### src/rtl/light_zone_controller_if.sv
// Sensor/lamp bundle for the multi-zone light controller.
// Force_On/Force_Off exist only when LIGHT_ZONE_OVERRIDE_EN is defined.
interface light_zone_controller_if #(
    parameter int N_ZONES = 4
);
    localparam int CW = $clog2(N_ZONES + 1);

    logic               Dark;
    logic [N_ZONES-1:0] Presence;
`ifdef LIGHT_ZONE_OVERRIDE_EN
    logic [N_ZONES-1:0] Force_On;
    logic [N_ZONES-1:0] Force_Off;
`endif
    logic [N_ZONES-1:0] Light;
    logic               Any_On;
    logic [CW-1:0]      Active_Count;
    logic               Tick;

    modport master (
        output Dark,
        output Presence,
`ifdef LIGHT_ZONE_OVERRIDE_EN
        output Force_On,
        output Force_Off,
`endif
        input  Light,
        input  Any_On,
        input  Active_Count,
        input  Tick
    );

    modport slave (
        input  Dark,
        input  Presence,
`ifdef LIGHT_ZONE_OVERRIDE_EN
        input  Force_On,
        input  Force_Off,
`endif
        output Light,
        output Any_On,
        output Active_Count,
        output Tick
    );
endinterface

### src/rtl/light_zone_controller.sv
// N-zone OFF/ON/HOLD light controller with shared prescaler and Dark input.
// Optional per-zone overrides enabled by LIGHT_ZONE_OVERRIDE_EN.
module light_zone_controller #(
    parameter int N_ZONES    = 4,
    parameter int TICK_DIV   = 50000000,
    parameter int HOLD_TICKS = 30
) (
    input  logic Clock,
    input  logic Reset,
    light_zone_controller_if.slave bus
);
    localparam int PW = $clog2(TICK_DIV);
    localparam int TW = $clog2(HOLD_TICKS + 1);
    localparam int CW = $clog2(N_ZONES + 1);

    typedef enum logic [1:0] {
        OFF  = 2'b00,
        ON   = 2'b01,
        HOLD = 2'b10
    } state_t;

    logic [PW-1:0]      pre;
    logic               tick;
    state_t             st  [N_ZONES];
    logic [TW-1:0]      tmr [N_ZONES];
    logic [N_ZONES-1:0] light;
    logic [CW-1:0]      cnt;

    always_ff @(posedge Clock) begin
        if (Reset) begin
            pre  <= '0;
            tick <= 1'b0;
            for (int i = 0; i < N_ZONES; i++) begin
                st[i]  <= OFF;
                tmr[i] <= '0;
            end
        end else begin
            tick <= (pre == PW'(TICK_DIV - 1));
            pre  <= (pre == PW'(TICK_DIV - 1)) ? '0 : pre + 1'b1;
            for (int i = 0; i < N_ZONES; i++) begin
`ifdef LIGHT_ZONE_OVERRIDE_EN
                if (bus.Force_Off[i])
                    st[i] <= OFF;
                else if (bus.Force_On[i])
                    st[i] <= ON;
                else
`endif
                begin
                    unique case (st[i])
                        OFF: begin
                            if (bus.Dark && bus.Presence[i])
                                st[i] <= ON;
                        end
                        ON: begin
                            if (!bus.Dark) begin
                                st[i] <= OFF;
                            end else if (!bus.Presence[i]) begin
                                st[i]  <= HOLD;
                                tmr[i] <= TW'(HOLD_TICKS);
                            end
                        end
                        HOLD: begin
                            // timer==1 is tested before decrement, so it never wraps
                            if (!bus.Dark)
                                st[i] <= OFF;
                            else if (bus.Presence[i])
                                st[i] <= ON;
                            else if (tick && tmr[i] == TW'(1))
                                st[i] <= OFF;
                            else if (tick)
                                tmr[i] <= tmr[i] - 1'b1;
                        end
                        default: st[i] <= OFF;
                    endcase
                end
            end
        end
    end

    always_comb begin
        light = '0;
        cnt   = '0;
        for (int i = 0; i < N_ZONES; i++) begin
            light[i] = (st[i] != OFF);
            cnt      = cnt + CW'(light[i]);
        end
    end

    assign bus.Light        = light;
    assign bus.Any_On       = |light;
    assign bus.Active_Count = cnt;
    assign bus.Tick         = tick;
endmodule

### src/flat_wrapper.sv
// flat-port wrapper written by rule: the top's interface ports become plain ports
module light_zone_controller_flat 
#(
    parameter int N_ZONES    = 4,
    parameter int TICK_DIV   = 50000000,
    parameter int HOLD_TICKS = 30
)
  (Clock, Reset, bus_Dark, bus_Presence, bus_Light, bus_Any_On, bus_Active_Count, bus_Tick);
  light_zone_controller_if #(.N_ZONES(N_ZONES)) bus_i ();
  input  logic Clock;
  input  logic Reset;
  input wire logic [$bits(bus_i.Dark)-1:0] bus_Dark;
  input wire logic [$bits(bus_i.Presence)-1:0] bus_Presence;
  output wire logic [$bits(bus_i.Light)-1:0] bus_Light;
  output wire logic [$bits(bus_i.Any_On)-1:0] bus_Any_On;
  output wire logic [$bits(bus_i.Active_Count)-1:0] bus_Active_Count;
  output wire logic [$bits(bus_i.Tick)-1:0] bus_Tick;
  assign bus_i.Dark = bus_Dark;
  assign bus_i.Presence = bus_Presence;
  assign bus_Light = bus_i.Light;
  assign bus_Any_On = bus_i.Any_On;
  assign bus_Active_Count = bus_i.Active_Count;
  assign bus_Tick = bus_i.Tick;
  light_zone_controller #(.N_ZONES(N_ZONES), .TICK_DIV(TICK_DIV), .HOLD_TICKS(HOLD_TICKS)) u_core (.Clock(Clock), .Reset(Reset), .bus(bus_i));
endmodule
### config.mk
export PLATFORM = ihp-sg13g2
export DESIGN_NAME = light_zone_controller_flat
export DESIGN_NICKNAME = d
export VERILOG_FILES = /design/src/rtl/light_zone_controller_if.sv /design/src/rtl/light_zone_controller.sv /design/src/flat_wrapper.sv
export SDC_FILE = /design/constraint.sdc
export NUM_CORES = 1
export LEC_CHECK = 0
export ABC_CLOCK_PERIOD_IN_PS = 1250
export BUFFER_PORTS_ARGS = -buffer_cell sg13g2_buf_2
export CAP_MARGIN = 40
export CORE_ASPECT_RATIO = 0.8
export CORE_MARGIN = 20
export CORE_UTILIZATION = 53
export DETAILED_ROUTE_END_ITERATION = 10
export PLACE_DENSITY = 0.84
export SYNTH_ARGS = -nofsm -noshare
export SYNTH_HDL_FRONTEND = slang
export SYNTH_SLANG_ARGS = --single-unit
### constraint.sdc
create_clock -name Clock -period 1.25 [get_ports Clock]
set_input_delay 0.125 -clock Clock [delete_from_list [all_inputs] [get_ports Clock]]
set_output_delay 0.125 -clock Clock [all_outputs]
set_load 0.05 [all_outputs]
==> impl_metrics.csv, run 1 <==
group,metric,value,unit
global_route,grt_pass1_vias,2589,
logic_synthesis,ys_types,33,
sta,setup_viol,0,
pwr,p_seq_frac,0.729,
worst_setup_path,cp.required,1.36,ns
worst_hold_path,hold_class,"primary input to flop",
logic_synthesis,synthCells,348,
pwr,internal_power,2810,uW
sta,worstMarginPinSlew,0.283,ns
worst_setup_path,r2r_cells,7,
global_route,globalRouteTotalUtil,0.0621,
pwr,switching_share,0.162,
final_layout,fin_nets,462,
logic_synthesis,synth_top_area_cell,"dfrbpq_1",
sta,slew_headroom,0.887,
logic_synthesis,synth_area_leaders,"dfrbpq_1 49%, nor2_1 6.1%, a21oi_1 4.5%",
clock_tree,clock_latency,0.24,ns
drt,drt-initial-drc-count,210,
worst_setup_path,critPathTopFamily,"simple AND/OR/NAND/NOR gates",
logic_synthesis,syn_avg_cell_area,15.8,sq um
final_layout,fin_cells,460,
pwr,p_comb_frac,0.059,
pwr,ir_worst_vdd,7.27,mV
logic_synthesis,synthTopCellsByCount,"55 x dfrbpq_1, 46 x nor2_1, 27 x a21oi_1, 22 x o21ai_1, 21 x nand2_1",
floorplanning,io_pins,16,
worst_setup_path,criticalPathCategory,"flop to flop",
sta,max_freq,846,MHz
clock_tree,hold_buffers,0,
floorplanning,initial_utilization,0.558,
worst_hold_path,holdPathEnd,"u_core.st[0][7]$_SDFFCE_PP0P_",
clock_tree,cts_buffers,9,
worst_setup_path,end_kind,"flop",
worst_setup_path,crit_arrival,1.29,ns
place,hpwlAfterDp,6910,um
worst_setup_path,r2r_end,"u_core.pre[18]$_SDFF_PP0_",
worst_setup_path,cp_cell_sequence,"and3_1, nand4_1, buf_4, buf_1, nor3_2, nand3_1, o21ai_1",
sta,period_share,0.946,
worst_setup_path,worstSetupStartpoint,"u_core.pre[11]$_SDFF_PP0_",
clock_tree,clock_path_buffers,2,
clock_tree,cts_tree,"built",
place,port_buffers,15,
place,gp_congestion,0.461,
drt,drt_first_pass_iters,4,
sta,finalHoldViolCount,0,
final_layout,fillers,499,
logic_synthesis,synth_top_area_frac,0.490,
final_layout,final_cell_area,0.00649,sq mm
global_route,antenna_found_initial,0,
pwr,power.leakage,0.237,uW
place,place_area,0.00617,sq mm
worst_setup_path,reg2reg_slack,0.07,ns
floorplanning,core,0.00985,sq mm
sta,fin_crit,1.18,ns
sta,fin_skew,0.00954,ns
floorplanning,die_area,0.0202,sq mm
floorplanning,die_h,131,um
final_layout,drive_above_1_share,0.124,
drt,ant_nets,0,
worst_hold_path,whs_path_depth,2,
worst_setup_path,startpoint_type,"flop",
worst_setup_path,cp_slowest_cell,"dfrbpq_1",
logic_synthesis,ys_seq_elements,55,
drt,post_drt_wl_per_cell,20.3,um
global_route,grt_pass1_wl,14900,um
logic_synthesis,yosysWarnings,1,
logic_synthesis,yosysSeqAreaShare,0.490,
drt,wirelength,9330,um
logic_synthesis,synth_area,0.00549,sq mm
global_route,grt_max_degree,9,
drt,vias,2687,
worst_setup_path,slowest_delay,0.23,ns
run,drv_cap,0,
drt,avgViaCountPerCell,5.84,
sta,drv_fanout,0,
clock_tree,clkSinkCount,55,
logic_synthesis,yosysMostFrequentCell,"dfrbpq_1",
pwr,p_sw,544,uW
clock_tree,clk_pin_slew,0.06,ns
worst_hold_path,min-delay-start,"bus_Presence[3]",
final_layout,final_util,0.659,
final_layout,area_delta_synth_final,18.2,%
final_layout,num_antenna_cells,0,
floorplanning,row_count,23,
drt,drc_errors,0,
worst_setup_path,reg2reg_from,"u_core.pre[11]$_SDFF_PP0_",
pwr,power_frac_clock,0.212,
outcome,status,"completed",
floorplanning,die_w,154,um
pwr,p_per_area,517,mW/mm^2
clock_tree,root_buffer,"buf_4",
logic_synthesis,yosys_most_used_dff,"dfrbpq_1",
sta,maxSlewViolCount,0,
place,dp_cells,440,
worst_setup_path,critPathMaxFanout,8,
global_route,grt_remaining_overflow,0,
worst_setup_path,cp.buffers_inverters,2,
floorplanning,n_tap_cell,0,
clock_tree,htreeDepth,3,
-- kinds of logic (layout without fill, tap and decap cells) --
group,Yosys count,after routing,synth area share
AOI/OAI and AO/OA,54,54,0.0931
xor gates and xnor gates,22,22,0.0581
buffers and inverters,31,89,0.0419
DFF,55,55,0.490
muxes,4,4,0.0132
other,1,55,0.00132
and+or+nand+nor,181,181,0.302
-- area by class of cell --
cell class                      count  area (sq um)  share of cell area
Clock inverter                      1          5.44            0.000838
Sequential cell                    55          2710               0.418
Timing Repair Buffer               53           448              0.0690
Inverter                           20           109              0.0168
Multi-Input combinational cell    261          2640               0.407
Clock buffer                       15           174              0.0268
Tie cell                           55           399              0.0615
-- worst max path at each step --
stage                                     end  depth (start not counted)
floorplan                 bus_Active_Count[1]                          3
global placement    u_core.pre[25]$_SDFF_PP0_                          6
detailed placement  u_core.pre[25]$_SDFF_PP0_                          6
CTS                       bus_Active_Count[0]                          4
global route        u_core.pre[24]$_SDFF_PP0_                          7
finish              u_core.pre[18]$_SDFF_PP0_                          7
-- what timing repair did --
item	in CTS	in global routing
setup buffers	0	4
resized for setup	4	23
pin swaps	0	7
endpoints found under the setup margin	4	17
-- state kept, by name, summed over array words and instances (netlist names) --
signal	flops
u_core.st	8
u_core.pre	26
u_core.bus.Tick	1
u_core.tmr	20
-- routing by layer --
metal	up-vias	GRT usage	wire, um
Metal1	1425	-	-
Metal2	1196	0.160	5240
Metal3	63	0.0961	3750
Metal4	3	0	313
Metal5	-	0	32
-- power by group through the flow --
stage | logic, uW | registers, uW | clock network [uW]
after detailed placement | 193 | 2480 | 0
final | 200 | 2450 | 710
after global placement | 186 | 2480 | 0
after CTS | 195 | 2440 | 731
after global routing | 222 | 2440 | 788
after floorplan | 148 | 2470 | 0
-- per-stage QoR --
step / hold WS, ns / setup TNS (ns) / setup WS [ns] / total power [uW]
after global routing: 0.0101 / -0.0927 / -0.0243 / 3450
after CTS: 0.0152 / 0 / 0.00594 / 3370
final: 0.0295 / 0 / 0.0678 / 3360
after floorplan: 0.184 / 0 / 0.0531 / 2620
after global placement: 0.279 / 0 / 0.0888 / 2660
after detailed placement: 0.284 / 0 / 0.0460 / 2670
-- cell usage in the layout (no fill, tap or decap), types with 12 or more instances in the layout --
master and count:
tiehi 55, dfrbpq_1 44, nor2_1 42, buf_1 36, a21oi_1 27, o21ai_1 22
inv_1 21, nand2_1 21, buf_2 19, nand3_1 18, nor3_1 17, nor4_1 14
buf_4 13, xnor2_1 12
No activity file was read; power rests on OpenSTA's default activity.
==> run 2, diff against run 1 <==
- MAX_ROUTING_LAYER: default -> Metal4
- SETUP_SLACK_MARGIN: default -> 0.05
==> run 2 against run 1 <==
Core utilization rose by 1.3 points; global-route usage grew 2.4 points; worst setup slack better by 0.0039 ns; combinational power rose by 6%; power is 0.41% higher; flip-flop and latch count unchanged; sequential share of layout area is 0.79 points lower; die area unchanged; register-to-register slack is essentially flat; wire length grew 2.3%.
==> impl_metrics.csv, run 2 (same netlist as run 1, synthesis figures left out) <==
group,metric,value,unit
place,hpwlAfterDp,6910,um
worst_setup_path,cp_cell_sequence,"and2_1, nand4_1, buf_4, nor4_2, xnor2_1, nor2_2",
global_route,grt_pass1_wl,14900,um
floorplanning,die_w,154,um
clock_tree,cts_buffers,9,
final_layout,num_antenna_cells,0,
worst_setup_path,reg2reg_from,"u_core.pre[7]$_SDFF_PP0_",
drt,ant_nets,0,
clock_tree,clock_path_buffers,2,
clock_tree,cts_tree,"built",
drt,wl_metal4,471,um
place,port_buffers,15,
worst_hold_path,min-delay-start,"bus_Presence[3]",
pwr,p_per_area,509,mW/mm^2
worst_setup_path,cp_slowest_cell,"dfrbpq_1",
outcome,status,"completed",
clock_tree,clkSinkCount,55,
worst_hold_path,hold_class,"primary input to flop",
sta,fin_crit,1.18,ns
run,drv_cap,0,
clock_tree,clock_latency,0.25,ns
global_route,grt_remaining_overflow,0,
drt,wl_metal2,5210,um
sta,period_share,0.943,
global_route,globalRouteTotalUtil,0.0864,
floorplanning,die_h,131,um
pwr,ir_worst_vdd,7.02,mV
final_layout,layout_common_cells,"55 x tiehi, 47 x buf_1, 43 x dfrbpq_1",
floorplanning,die_area,0.0202,sq mm
final_layout,final_common_cell,"tiehi",
final_layout,largest_register,"u_core.pre",
final_layout,area_delta_synth_final,20.5,%
sta,fin_skew,0.0105,ns
worst_setup_path,worstSetupStartpoint,"u_core.pre[7]$_SDFF_PP0_",
sta,setup_viol,0,
worst_hold_path,holdPathEnd,"u_core.st[0][7]$_SDFFCE_PP0P_",
sta,timing.hold.ws,0.0308,ns
global_route,antenna_found_initial,0,
final_layout,fillers,487,
final_layout,largest_register_ffs,26,
final_layout,reg_top3,"u_core.pre: 26 flops, u_core.tmr: 20 flops, u_core.st: 8 flops",
worst_setup_path,r2r_end,"u_core.pre[25]$_SDFF_PP0_",
final_layout,drive_above_1_share,0.138,
floorplanning,n_tap_cell,0,
sta,finalHoldViolCount,0,
floorplanning,io_pins,16,
sta,maxSlewViolCount,0,
global_route,grt_pass1_vias,2606,
worst_setup_path,startpoint_type,"flop",
worst_hold_path,whs_path_depth,2,
floorplanning,row_count,23,
worst_setup_path,slowest_delay,0.26,ns
drt,drt_first_pass_iters,4,
place,gp_congestion,0.564,
drt,avgViaCountPerCell,5.89,
final_layout,fin_nets,474,
drt,drc_errors,0,
drt,post_drt_wl_per_cell,20.2,um
floorplanning,initial_utilization,0.558,
sta,slew_headroom,0.887,
drt,vias,2780,
worst_setup_path,critPathMaxFanout,8,
pwr,power.leakage,0.232,uW
floorplanning,core,0.00985,sq mm
worst_setup_path,reg2reg_slack,0.07,ns
sta,max_freq,849,MHz
sta,fin_setup_tns,0,ns
drt,wirelength,9540,um
worst_setup_path,crit_arrival,1.30,ns
clock_tree,htreeDepth,3,
clock_tree,hold_buffers,0,
drt,dr_wl_metal3,3860,um
sta,drv_fanout,0,
drt,drt-initial-drc-count,256,
clock_tree,clk_pin_slew,0.06,ns
place,place_ws,0.0460,ns
worst_setup_path,cp.required,1.37,ns
worst_setup_path,criticalPathCategory,"flop to flop",
sta,worst_slack,0.0716,ns
worst_setup_path,r2r_cells,6,
clock_tree,root_buffer,"buf_4",
worst_setup_path,end_kind,"flop",
global_route,grt_max_degree,9,
sta,grt_setup_unrepaired,"yes",
sta,worstMarginPinSlew,0.283,ns
==> run 2: cell types whose count changed in the layout (fill, tap and decap cells not counted) <==
cell	change
buf_4	+3
buf_1	+11
dfrbpq_1	-1
buf_2	-2
nor2_2	+6
dfrbpq_2	+1
nor2_1	-6
==> run 2: report_power, final <==
part / internal, uW / switching, uW
sequential: 2420 / 24.4
combinational: 77.0 / 136
clock: 322 / 390
total: 2820 / 550
==> run 2: worst max path at each step <==
stage               slack [ns]                   endpoint
detailed placement        0.05  u_core.pre[25]$_SDFF_PP0_
global placement          0.09  u_core.pre[25]$_SDFF_PP0_
CTS                       0.05        bus_Active_Count[1]
finish                    0.07  u_core.pre[25]$_SDFF_PP0_
floorplan                 0.05        bus_Active_Count[1]
global route             -0.03  u_core.pre[20]$_SDFF_PP0_
==> run 2: final cells by class <==
type | instances | area (sq um) | share of cell area
Inverter | 20 | 109 | 0.0164
Sequential cell | 55 | 2720 | 0.410
Timing Repair Buffer | 65 | 553 | 0.0836
Clock inverter | 1 | 5.44 | 0.000822
Tie cell | 55 | 399 | 0.0603
Multi-Input combinational cell | 261 | 2660 | 0.402
Clock buffer | 15 | 174 | 0.0263
==> run 2: stage by stage <==
step           cells  area, sq um  utilization  total power, uW
6_report         472         6620        0.672             3370
5_1_grt          472         6620        0.672             3470
4_1_cts          456         6390        0.649             3370
3_5_place_dp     440         6170        0.627             2670
3_3_place_gp     440         6170        0.627             2660
2_1_floorplan    402         5900            -             2620
==> run 2: timing repair <==
| action | in CTS | in global routing |
|---|---|---|
| pin swaps | 3 | 18 |
| endpoints found under the setup margin | 13 | 25 |
| hold endpoints to repair | 0 | 0 |
| gates resized for setup | 10 | 27 |
| setup buffers | 0 | 16 |
==> run 2: critical path: cells and delay by family (launching register included) <==
kind                      cells  cell delay (ns)
xor gates and xnor gates      1             0.16
buffers and inverters         1             0.14
DFF                           1             0.26
and+or+nand+nor               4             0.50
==> run 2: per-layer routing <==
layer,global-route usage,share of wire
Metal4,0,0.049
Metal2,0.160,0.55
Metal3,0.0961,0.40
Metal5,-,0
==> run 3, diff against run 2 <==
- ABC_AREA: default -> 1
- GPL_ROUTABILITY_DRIVEN: default -> 0
==> run 3 against run 2 <==
The run now ends with negative setup slack unresolved; clock power is 2% lower; die area is 0.35% lower; cell area is 6.6% higher; core utilization is 4.5 points higher; wire length is 3.2% higher.
==> impl_metrics.csv, run 3 <==
group,metric,value,unit
outcome,status,"finished, violations left",
outcome,violations,"negative setup slack",
final_layout,final_cell_area,0.00706,sq mm
global_route,globalRouteTotalUtil,0.0882,
floorplanning,io_pins,16,
run,drv_cap,0,
worst_setup_path,cp.required,1.37,ns
drt,avgViaCountPerCell,5.39,
floorplanning,core,0.00985,sq mm
floorplanning,n_tap_cell,0,
logic_synthesis,yosys_most_used_dff,"dfrbpq_1",
final_layout,multiInputGateArea,0.00250,sq mm
worst_setup_path,crit_path_end,"u_core.pre[22]$_SDFF_PP0_",
worst_setup_path,end_kind,"flop",
logic_synthesis,synthTopCellsByCount,"67 x inv_1, 61 x nor2_1, 55 x dfrbpq_1, 38 x nor3_1, 35 x nand2_1",
pwr,p_per_area,510,mW/mm^2
sta,worst_slack,-0.369,ns
logic_synthesis,syn_avg_cell_area,14.0,sq um
global_route,grt_pass1_wl,15300,um
pwr,power.leakage,0.214,uW
clock_tree,htreeDepth,3,
global_route,antenna_found_initial,0,
logic_synthesis,yosysMostFrequentCell,"inv_1",
final_layout,reg_top3,"u_core.pre: 26 flops, u_core.tmr: 20 flops, u_core.st: 8 flops",
logic_synthesis,synth_area,0.00547,sq mm
clock_tree,clk_pin_slew,0.05,ns
logic_synthesis,synth_top_area_frac,0.493,
logic_synthesis,ys_seq_elements,55,
sta,fin_crit,1.62,ns
sta,maxSlewViolCount,0,
drt,wirelength,9840,um
place,place_ws,-0.369,ns
final_layout,area_delta_synth_final,29.1,%
global_route,grt_max_degree,9,
logic_synthesis,yosysSeqAreaShare,0.493,
floorplanning,die_area,0.0201,sq mm
drt,drt_first_pass_iters,4,
floorplanning,die_w,154,um
sta,max_freq,618,MHz
final_layout,fin_nets,552,
drt,drt-initial-drc-count,140,
final_layout,final_common_cell,"buf_1",
global_route,grt_remaining_overflow,0,
final_layout,regArea,0.00271,sq mm
floorplanning,die_h,131,um
final_layout,layout_common_cells,"70 x buf_1, 57 x inv_1, 55 x tiehi",
clock_tree,clock_latency,0.23,ns
worst_hold_path,min-delay-start,"bus_Presence[2]",
worst_hold_path,hold_class,"primary input to flop",
final_layout,drive_above_1_share,0.188,
clock_tree,cts_buffers,9,
worst_setup_path,criticalPathCategory,"flop to flop",
sta,period_share,1.30,
pwr,p_seq_frac,0.681,
drt,ant_nets,0,
clock_tree,clkSinkCount,55,
sta,drv_fanout,0,
global_route,grt_pass1_vias,2796,
logic_synthesis,ys_types,25,
worst_setup_path,r2r_end,"u_core.pre[22]$_SDFF_PP0_",
pwr,switching_share,0.192,
logic_synthesis,yosysWarnings,1,
final_layout,fillers,452,
place,port_buffers,15,
floorplanning,initial_utilization,0.555,
final_layout,num_antenna_cells,0,
clock_tree,clock_path_buffers,2,
pwr,p_sw,691,uW
pwr,totalPowerFinal,3600,uW
place,hpwlAfterDp,7220,um
floorplanning,row_count,23,
drt,drc_errors,0,
place,place_area,0.00641,sq mm
clock_tree,root_buffer,"buf_4",
logic_synthesis,synthCells,391,
sta,setup_viol,18,
drt,post_drt_wl_per_cell,17.9,um
worst_setup_path,worstSetupStartpoint,"u_core.pre[2]$_SDFF_PP0_",
pwr,p_comb_frac,0.125,
clock_tree,cts_tree,"built",
worst_setup_path,reg2reg_slack,-0.37,ns
worst_setup_path,r2r_cells,12,
pwr,power_frac_clock,0.194,
sta,fin_skew,0.00565,ns
sta,finalHoldViolCount,0,
worst_setup_path,crit_arrival,1.74,ns
drt,vias,2957,
logic_synthesis,synth_area_leaders,"dfrbpq_1 49%, nor2_1 8.1%, inv_1 6.7%",
worst_setup_path,startpoint_type,"flop",
sta,slew_headroom,0.913,
final_layout,largest_register,"u_core.pre",
sta,grt_setup_unrepaired,"yes",
sta,worstMarginPinSlew,0.218,ns
worst_setup_path,reg2reg_from,"u_core.pre[2]$_SDFF_PP0_",
logic_synthesis,synth_top_area_cell,"dfrbpq_1",
worst_setup_path,critPathMaxFanout,5,
final_layout,largest_register_ffs,26,
pwr,ir_worst_vdd,6.93,mV
pwr,internal_power,2910,uW
## run 3: repair_timing
action,4_1_cts,5_1_grt
hold buffers,0,0
pin swaps,7,19
gates resized for setup,20,44
setup buffers,18,16
endpoints found under the setup margin,30,39
## run 3: cell families (layout without fill, tap and decap cells)
group | Yosys count | count (layout) | synth area share
AND/OR/NAND/NOR | 190 | 190 | 0.297
buffers and inverters | 73 | 177 | 0.0767
AO/OA/AOI/OAI | 63 | 63 | 0.108
flip-flops | 55 | 55 | 0.493
XOR/XNOR | 9 | 9 | 0.0239
other | 1 | 55 | 0.00133
## run 3: worst max-delay path, stage by stage, from the launching register on
cell	delay, ns
dfrbpq_2	0.22
inv_8	0.03
nor3_2	0.12
nand4_1	0.17
nor3_2	0.11
nand4_1	0.18
nor3_2	0.12
nand3_1	0.10
buf_4	0.10
nor3_2	0.15
nand2_2	0.09
nand2b_2	0.04
nor2b_2	0.09
## run 3: area by class of cell
| type | instances | area share |
|---|---|---|
| tie | 55 | 0.0565 |
| clock buffer | 14 | 0.0236 |
| multi-input combinational | 262 | 0.355 |
| sequential | 55 | 0.384 |
| timing repair buffer | 94 | 0.121 |
| clock inverter | 1 | 0.000771 |
| inverter | 68 | 0.0591 |
## run 3: per-stage QoR
step | hold slack [ns] | util | std cells | TNS, ns
after floorplan | 0.247 | - | 445 | -3.72
after global placement | 0.292 | 0.651 | 510 | -2.09
after detailed placement | 0.296 | 0.651 | 510 | -3.20
after CTS | 0.120 | 0.692 | 543 | -7.34
after global routing | 0.136 | 0.717 | 549 | -6.69
final | 0.134 | 0.717 | 549 | -3.76
## run 3: worst min-delay path by stage
stage / end / slack [ns] / depth (start not counted)
6_report: u_core.st[0][5]$_SDFFCE_PP0P_ / 0.13 / 4
5_1_grt: u_core.st[0][5]$_SDFFCE_PP0P_ / 0.14 / 4
4_1_cts: u_core.st[0][5]$_SDFFCE_PP0P_ / 0.12 / 4
3_5_place_dp: u_core.pre[23]$_SDFF_PP0_ / 0.30 / 2
3_3_place_gp: u_core.pre[23]$_SDFF_PP0_ / 0.29 / 2
2_1_floorplan: u_core.pre[0]$_SDFF_PP0_ / 0.25 / 1
## run 3: routing by layer
layer | vias up | global-route usage | routed length, um
Metal1 | 1578 | - | -
Metal2 | 1278 | 0.172 | 5690
Metal3 | 101 | 0.0919 | 3720
Metal4 | 0 | 0 | 428
Metal5 | - | - | 0
## run 3: power groups by stage
stage	registers (uW)	clock network [uW]	logic, uW
CTS	2450	717	428
detailed placement	2490	0	367
global placement	2490	0	354
floorplan	2480	0	267
finish	2450	700	450
global route	2450	778	482
